<file path="src/rtl/uart_tx_scheduler.sv">
// Sequencer in front of the UART transmitter: round-robin arbitration between a
// 1-byte register-read source and a 2-byte (LSB first) ALU source, one byte per frame.
module uart_tx_scheduler #(
  parameter int unsigned GAP_CYCLES = 0
) (
  input  logic        CLK,
  input  logic        RST,
  input  logic        REG_VALID,
  input  logic [7:0]  REG_DATA,
  input  logic        ALU_VALID,
  input  logic [15:0] ALU_DATA,
  output logic        REG_ACK,
  output logic        ALU_ACK,
  input  logic        TX_BUSY,
  output logic [7:0]  TX_P_DATA,
  output logic        TX_DATA_VALID,
  output logic        SCHED_BUSY,
  output logic        MSG_DONE,
  output logic        MSG_SRC
);

  localparam logic [2:0] IDLE      = 3'd0;
  localparam logic [2:0] ISSUE     = 3'd1;
  localparam logic [2:0] WAIT_BUSY = 3'd2;
  localparam logic [2:0] WAIT_DONE = 3'd3;
  localparam logic [2:0] GAP       = 3'd4;

  localparam bit         HAS_GAP  = (GAP_CYCLES != 0);
  localparam logic [3:0] GAP_LAST = HAS_GAP ? 4'(GAP_CYCLES - 1) : 4'd0;

  logic [2:0] state;
  logic [2:0] state_next;
  logic       last_grant;     // 1 = ALU won the previous arbitration
  logic       two_byte;       // message in flight came from the ALU
  logic       byte_sel;       // 0 = sending byte 0, 1 = sending byte 1
  logic       issue_after_gap;
  logic [3:0] gap_cnt;
  logic [7:0] msg_hi;

  logic start;
  logic grant_alu;
  logic bytes_left;

  always_comb begin
    // NOTE: every combinational output gets a default first, so no path can infer a latch.
    state_next = state;
    start      = (state == IDLE) && !TX_BUSY && (REG_VALID || ALU_VALID);
    grant_alu  = ALU_VALID && (!REG_VALID || !last_grant);
    bytes_left = two_byte && !byte_sel;

    case (state)
      IDLE:      if (start) state_next = ISSUE;
      ISSUE:     state_next = WAIT_BUSY;
      WAIT_BUSY: if (TX_BUSY) state_next = WAIT_DONE;
      WAIT_DONE: begin
        if (!TX_BUSY) begin
          if (HAS_GAP)         state_next = GAP;
          else if (bytes_left) state_next = ISSUE;
          else                 state_next = IDLE;
        end
      end
      GAP:       if (gap_cnt == 4'd0) state_next = issue_after_gap ? ISSUE : IDLE;
      default:   state_next = IDLE;
    endcase
  end

  // NOTE: sequential state uses non-blocking assignments only, so every reader sees pre-edge values.
  always_ff @(posedge CLK) begin
    if (RST) begin
      state           <= IDLE;
      last_grant      <= 1'b1;
      two_byte        <= 1'b0;
      byte_sel        <= 1'b0;
      issue_after_gap <= 1'b0;
      gap_cnt         <= 4'd0;
      TX_P_DATA       <= 8'h00;
      TX_DATA_VALID   <= 1'b0;
      REG_ACK         <= 1'b0;
      ALU_ACK         <= 1'b0;
      SCHED_BUSY      <= 1'b0;
      MSG_DONE        <= 1'b0;
      MSG_SRC         <= 1'b0;
    end else begin
      state         <= state_next;
      SCHED_BUSY    <= (state_next != IDLE);
      TX_DATA_VALID <= (state_next == ISSUE);
      REG_ACK       <= 1'b0;
      ALU_ACK       <= 1'b0;
      MSG_DONE      <= 1'b0;

      case (state)
        IDLE: begin
          if (start) begin
            REG_ACK    <= !grant_alu;
            ALU_ACK    <= grant_alu;
            MSG_SRC    <= grant_alu;
            last_grant <= grant_alu;
            two_byte   <= grant_alu;
            byte_sel   <= 1'b0;
            TX_P_DATA  <= grant_alu ? ALU_DATA[7:0] : REG_DATA;
          end
        end
        WAIT_DONE: begin
          if (!TX_BUSY) begin
            issue_after_gap <= bytes_left;
            gap_cnt         <= GAP_LAST;
            if (bytes_left) begin
              byte_sel <= 1'b1;
              if (!HAS_GAP) TX_P_DATA <= msg_hi;
            end else begin
              MSG_DONE <= 1'b1;
            end
          end
        end
        GAP: begin
          if (gap_cnt != 4'd0)      gap_cnt   <= gap_cnt - 4'd1;
          else if (issue_after_gap) TX_P_DATA <= msg_hi;
        end
        default: ;
      endcase
    end
  end

  // NOTE: the data buffer is not reset; it is always written at capture before it is read.
  always_ff @(posedge CLK) begin
    if (start) msg_hi <= ALU_DATA[15:8];
  end

endmodule

</file>
<file path="config.mk">
export PLATFORM = ihp-sg13g2
export DESIGN_NAME = uart_tx_scheduler
export DESIGN_NICKNAME = d
export VERILOG_FILES = /design/src/rtl/uart_tx_scheduler.sv
export SDC_FILE = /design/constraint.sdc
export NUM_CORES = 1
export LEC_CHECK = 0
export BUFFER_PORTS_ARGS = -buffer_cell sg13g2_buf_4
export CAP_MARGIN = 20
export CORE_AREA = 18 18 96 99
export CTS_BUF_LIST = sg13g2_buf_16
export CTS_CLUSTER_DIAMETER = 150
export DETAILED_ROUTE_END_ITERATION = 7
export DIE_AREA = 0 0 114 117
export PLACE_DENSITY = 0.84
export SLEW_MARGIN = 20
export SYNTH_ARGS = -nofsm -noshare
export SYNTH_HDL_FRONTEND = slang
export SYNTH_SLANG_ARGS = --single-unit
</file>
<file path="constraint.sdc">
create_clock -name CLK -period 1 [get_ports CLK]
set_clock_uncertainty 0.05 [all_clocks]
set_input_delay 0 -clock CLK [delete_from_list [all_inputs] [get_ports CLK]]
set_output_delay 0 -clock CLK [all_outputs]
set_load 0.05 [all_outputs]
</file>
==> flow_summary.ini, run 1 <==
[worst_setup_path]
critPathRequiredTime_ns = 0.98
cp.arrival_ns = 1.11
regToRegStartpoint = state[1]
critPathSlowestCell = dfrbpq_2
r2r_slack_ns = -0.13
r2r_end = gap_cnt[1]
path_cells = buf_2 -> nor2_2 -> buf_2 -> nand2_2 -> buf_8 -> buf_8 -> nor2_2 -> a22oi_1 -> nor2_1
critPathKind = flip-flop to flip-flop
cp-end-kind = flip-flop
reg2regPathDepth = 9
critPathMaxFanout = 4
max_stage_delay_ns = 0.19
start_kind = flip-flop

[detailed_routing]
drc = 0
post_drt_wl_per_cell_microns = 23.4
totalWireLength_mm = 6.56
wl_metal3_mm = 2.39
metal2_length_mm = 3.93
ant_nets = 0
drt_first_pass_iters = 4
viasPerCell = 5.25
metal4WireLength_microns = 247
vias = 1469
drt_iter0_drc = 85

[synth]
synth_flop_cell = dfrbpq_1
ys_top_cells_by_area = dfrbpq_1 56%, mux2_1 11%, a21oi_1 4.8%
yosys_warnings = 1
synth_most_common_cell = dfrbpq_1
yosysTopAreaCell = dfrbpq_1
yosys-top-cells-count = 32 x dfrbpq_1, 17 x mux2_1, 15 x a21oi_1
syn_inst = 150
synth.avg_cell_area_sq_um = 18.7
netlist_area_sq_um = 2810
synth_seq_cells = 32
yosysUniqueCellTypes = 26
ys_seq_area_share_pct = 55.8
yosys.area.top_type_share_pct = 55.8

[power_and_ir_drop]
totalPowerFinal_mw = 4.19
p_leak_nw = 145
p_clk_share_pct = 42.7
vdd_ir_drop_max_uv = 8990
power_density_nw_per_um2 = 900
net-switching-power_uw = 724
combPwrFrac_pct = 11.5
p_sw_share_pct = 17.3
power.share.sequential_pct = 45.9
power.internal_mw = 3.47

[grt]
grt_pass1_wl_mm = 9.50
first_global_vias = 1428
antenna_found_initial = 0
overflow = 0
grt_max_degree = 9
grt.total_usage_pct = 6.78

[sta]
max_freq_mhz = 888
tightestPinTransition_ns = 0.183
setup_viol = 24
layout_min_cycle_time_ns = 1.13
final_max_slew_viol_count = 0
drv_fanout = 0
layout_setup_ws_ns = -0.126
slew_headroom_pct = 92.7
min_period_over_period_pct = 113
rsz0062_at_grt = true
hold_viol_final = 0

[hold_path]
min_from = TX_BUSY
holdPathEnd = state[1]
hold_class = input port to flip-flop
whs_path_depth = 3

[clock_network]
clock_sinks = 32
clk_latency_ns = 0.16
cts_buffer_depth = 2
cts_tree = built
htreeDepth = 3
numCtsBuffers = 9
path_clk_slew_ns = 0.02
cts-root-buf = buf_16

[layout]
syn_to_final_growth_pct = 66.0
final_layout_size_suffix_gt1_share_pct = 33.9
num-nets-final = 307
diodes = 0
utilization_pct = 75.5
fin_area_sq_um = 4660

[floorplanning]
design.core.area_sq_um = 6170
tapCellCount = 0
row_count = 21
start_util_pct = 45.5
dieArea_sq_um = 13300
fp.dieH_microns = 117
fp.dieW_microns = 114
io_pins = 43

[place]
gp_congestion = 0.467
place_area_sq_um = 3880
dp_hpwl_mm = 4.36
numPortBuffers = 42

[run]
drv_cap = 0

[status]
violations = setup timing
status = complete, but fails checks
## final cells by class
class / instances / area [sq um]
Multi-Input combinational cell: 105 / 1220
Clock buffer: 9 / 408
Timing Repair Buffer: 94 / 1190
Fill cell: 240 / 1510
Inverter: 4 / 21.8
Tie cell: 32 / 232
Clock inverter: 4 / 21.8
Sequential cell: 32 / 1580
## power by group through the flow
| stage | clock (mW) | sequential (mW) | combinational (mW) |
|---|---|---|---|
| 2_1_floorplan | 0 | 1.98 | 0.202 |
| 3_3_place_gp | 0 | 1.93 | 0.425 |
| 3_5_place_dp | 0 | 1.93 | 0.430 |
| 4_1_cts | 1.81 | 1.92 | 0.468 |
| 5_1_grt | 1.88 | 1.93 | 0.517 |
| 6_report | 1.79 | 1.92 | 0.481 |
## logic make-up (layout without fill, tap and decap cells)
group                  Yosys count  in the layout  share of synthesized area, %
flip-flops                      32             32                          55.8
AND/OR/NAND/NOR                 62             62                          20.7
buffers and inverters           12            111                          3.75
AO/OA/AOI/OAI                   26             26                          8.52
multiplexers                    17             17                          11.0
other                            1             32                         0.258
## cell usage in the layout (no fill, tap or decap), types with 8 or more instances in the layout
cell / Yosys / layout
buf_4: 1 / 48
tiehi: 1 / 32
buf_1: 5 / 28
dfrbpq_1: 32 / 27
mux2_1: 17 / 16
a21oi_1: 15 / 12
nor2_1: 12 / 9
nor2b_1: 10 / 9
o21ai_1: 9 / 9
buf_16: 0 / 9
dlygate4sd3_1: 0 / 9
nand2_1: 13 / 8
inv_1: 4 / 8
## critical path, delay by kind of cell, from the launching register on
kind / cells / cell delay [ns]
buffers and inverters: 4 / 0.36
AND/OR/NAND/NOR: 4 / 0.30
flip-flops: 1 / 0.19
AO/OA/AOI/OAI: 1 / 0.12
## state kept, by name, summed over array words and instances (netlist names)
register,flops
msg_hi,8
gap_cnt,4
last_grant,1
two_byte,1
TX_DATA_VALID,1
REG_ACK,1
byte_sel,1
TX_P_DATA,8
issue_after_gap,1
SCHED_BUSY,1
MSG_DONE,1
ALU_ACK,1
state,3
## routing by layer
metal	GRT usage [%]	vias to the layer above	part of all wire, %
Metal1	-	774	-
Metal2	19.2	655	60
Metal3	8.92	40	36
Metal4	0	0	3.8
Metal5	0	-	0
## metrics by stage
stage / TNS, ns / setup WS, ns / instances / hold WS (ns)
6_report: -1.72 / -0.126 / 280 / 0.0152
5_1_grt: -3.66 / -0.199 / 280 / 0.0229
4_1_cts: -1.46 / -0.0960 / 273 / 0.00106
3_5_place_dp: -0.890 / -0.0796 / 246 / 0.130
3_3_place_gp: -0.541 / -0.0441 / 246 / 0.132
2_1_floorplan: -0.642 / -0.0502 / 181 / 0.0792
## how the worst max path moves through the flow
stage	from	endpoint	slack [ns]	depth (start not counted)
after global routing	state[0]	TX_P_DATA[6]	-0.20	8
after floorplan	gap_cnt[3]	TX_P_DATA[0]	-0.05	6
final	state[1]	gap_cnt[1]	-0.13	9
after CTS	state[1]	msg_hi[0]	-0.1	5
after global placement	state[0]	msg_hi[2]	-0.04	5
after detailed placement	gap_cnt[2]	TX_P_DATA[4]	-0.08	6
## repair_timing
| action | 4_1_cts | 5_1_grt |
|---|---|---|
| setup buffers | 6 | 8 |
| pin swaps | 2 | 8 |
| gates resized for setup | 11 | 13 |
| hold buffers | 9 | 0 |
| setup endpoints to repair | 21 | 28 |
| endpoints found under the hold margin | 13 | 0 |
No activity file was read; power rests on OpenSTA's default activity.
==> inputs of run 2 (changes only) <==
--- a/config.mk
+++ b/config.mk
@@ -7,12 +7,14 @@
 export LEC_CHECK = 0
 export BUFFER_PORTS_ARGS = -buffer_cell sg13g2_buf_4
 export CAP_MARGIN = 20
-export CORE_AREA = 18 18 96 99
+export CORE_AREA = 18 18 100 103
 export CTS_BUF_LIST = sg13g2_buf_16
 export CTS_CLUSTER_DIAMETER = 150
 export DETAILED_ROUTE_END_ITERATION = 7
-export DIE_AREA = 0 0 114 117
-export PLACE_DENSITY = 0.84
+export DIE_AREA = 0 0 118 121
+export GPL_ROUTABILITY_DRIVEN = 0
+export HOLD_SLACK_MARGIN = 0.06
+export PLACE_DENSITY = 0.77
 export SLEW_MARGIN = 20
 export SYNTH_ARGS = -nofsm -noshare
 export SYNTH_HDL_FRONTEND = slang
==> run 2 against run 1 <==
Compared with the run above:
- the run still ends with setup timing unresolved
- wire length shrank 7.9%
- combinational power is essentially flat
- via count shrank 4.4%
- maximum frequency grew 5.4%
- design area grew 0.12%
- core utilization shrank 6.7 points
- register-to-register slack gained 0.06 ns
- setup slack gained 0.058 ns
- largest cell class unchanged
- highest routed layer unchanged
==> flow_summary.ini, run 2 (synthesis results as in run 1) <==
[status]
status = complete, but fails checks
violations = setup timing

[layout]
num-fill-cells = 302
reg_top3 = TX_P_DATA (8), msg_hi (8), gap_cnt (4)
layout.cells.most_common = buf_4
num-nets-final = 307
diodes = 0
syn_to_final_growth_pct = 66.2
layout_common_cells = 44 x buf_4, 32 x tiehi, 29 x buf_1, 27 x dfrbpq_1, 17 x mux2_1
final_layout_size_suffix_gt1_share_pct = 33.2
utilization_pct = 68.8

[worst_setup_path]
r2r_slack_ns = -0.07
critPathMaxFanout = 8
r2r_end = msg_hi[0]
reg2regPathDepth = 5
critPathRequiredTime_ns = 0.99
critPathTopFamily = simple AND/OR/NAND/NOR gates
cp.arrival_ns = 1.05
cp-end-kind = flip-flop
path_cells = or2_1 -> nor4_2 -> buf_2 -> buf_8 -> mux2_1
cp_num_cells = 5
max_stage_delay_ns = 0.19
critPathKind = flip-flop to flip-flop
worst-path-buf-inv = 2
regToRegStartpoint = state[0]
start_kind = flip-flop
critPathSlowestCell = dfrbpq_2

[grt]
grt.total_usage_pct = 5.72
grt_pass1_wl_mm = 8.63
grt_max_degree = 9
first_global_vias = 1422
overflow = 0
antenna_found_initial = 0

[floorplanning]
fp.dieH_microns = 121
dieArea_sq_um = 14300
design.core.area_sq_um = 6790
row_count = 22
start_util_pct = 41.4
tapCellCount = 0
fp.dieW_microns = 118
io_pins = 43

[detailed_routing]
vias = 1404
drt_iter0_drc = 64
drt_first_pass_iters = 4
wl_metal3_mm = 2.31
ant_nets = 0
drc = 0
metal2_length_mm = 3.56
metal4WireLength_microns = 179
post_drt_wl_per_cell_microns = 21.4
viasPerCell = 4.96
totalWireLength_mm = 6.04

[sta]
drv_fanout = 0
tightestPinTransition_ns = 0.220
min_period_over_period_pct = 107
tns_ns = -1.22
layout_min_cycle_time_ns = 1.07
fin_hold_ws_ns = 0.129
layout_setup_ws_ns = -0.0682
rsz0062_at_grt = true
slew_headroom_pct = 91.2
hold_viol_final = 0
setup_viol = 24
max_freq_mhz = 936
final_max_slew_viol_count = 0

[hold_path]
holdPathEnd = TX_P_DATA[7]
hold_class = input port to flip-flop
whs_path_depth = 4
min_from = REG_DATA[7]

[power_and_ir_drop]
p_leak_nw = 179
vdd_ir_drop_max_uv = 5480
power_density_nw_per_um2 = 901

[clock_network]
clk_latency_ns = 0.16
cts_buffer_depth = 2
cts-root-buf = buf_16
clock_sinks = 32
numCtsBuffers = 9
cts_tree = built
path_clk_slew_ns = 0.02
htreeDepth = 3

[run]
drv_cap = 0

[place]
dp_hpwl_mm = 4.19
pre_cts_ws_ns = -0.0548
numPortBuffers = 42
-- run 2: cell types whose count changed in the layout (fill, tap and decap cells not counted), moves of 2 or more --
cell	before	now
a21oi_1	12	14
a21oi_2	3	1
buf_2	5	7
buf_4	48	44
inv_1	8	10
nand2_1	8	4
nand2_2	5	9
-- run 2: area by class of cell --
type / count / area [sq um] / area share, %
clock buffer: 9 / 408 / 8.74
clock inverter: 7 / 38.1 / 0.816
inverter: 4 / 23.6 / 0.505
multi-input combinational: 105 / 1220 / 26.1
sequential: 32 / 1580 / 33.8
tie: 32 / 232 / 4.97
timing repair buffer: 94 / 1170 / 25.1
-- run 2: where the power goes --
part	internal, mW	switching, mW	total (mW)
Sequential	1.88	0.0436	1.92
Clock	1.32	0.474	1.80
Combinational	0.280	0.204	0.484
-- run 2: worst max path at each step --
| stage | start | to | slack (ns) |
|---|---|---|---|
| after floorplan | gap_cnt[3] | TX_P_DATA[0] | -0.05 |
| after global placement | state[0] | msg_hi[0] | -0.04 |
| after detailed placement | state[1] | TX_P_DATA[3] | -0.05 |
| after CTS | gap_cnt[0] | TX_P_DATA[7] | -0.08 |
| after global routing | state[0] | msg_hi[0] | -0.15 |
| final | state[0] | msg_hi[0] | -0.07 |
-- run 2: through the flow --
stage                     power, mW  std cells  area [sq um]
after detailed placement       2.36        245          3880
after CTS                      4.20        275          4550
after floorplan                2.18        181          3070
after global placement         2.36        245          3880
after global routing           4.33        283          4670
final                          4.21        283          4670
-- run 2: metal layers --
layer	share of wire, %	global-route usage, %
Metal2	59	16.0
Metal3	38	8.04
Metal4	3.0	0
Metal5	0	0
-- run 2: worst reg2reg max path, delay by kind of cell, from the launching register on --
| family | cells | stage delay, ns |
|---|---|---|
| and+or+nand+nor | 2 | 0.29 |
| muxes | 1 | 0.16 |
| buffers and inverters | 2 | 0.27 |
| DFF | 1 | 0.19 |
-- run 2: what timing repair did --
action	4_1_cts	5_1_grt
hold endpoints to repair	13	0
pin swaps	3	13
hold buffers	10	0
setup buffers	4	9
resized for setup	5	16
endpoints found under the setup margin	22	23
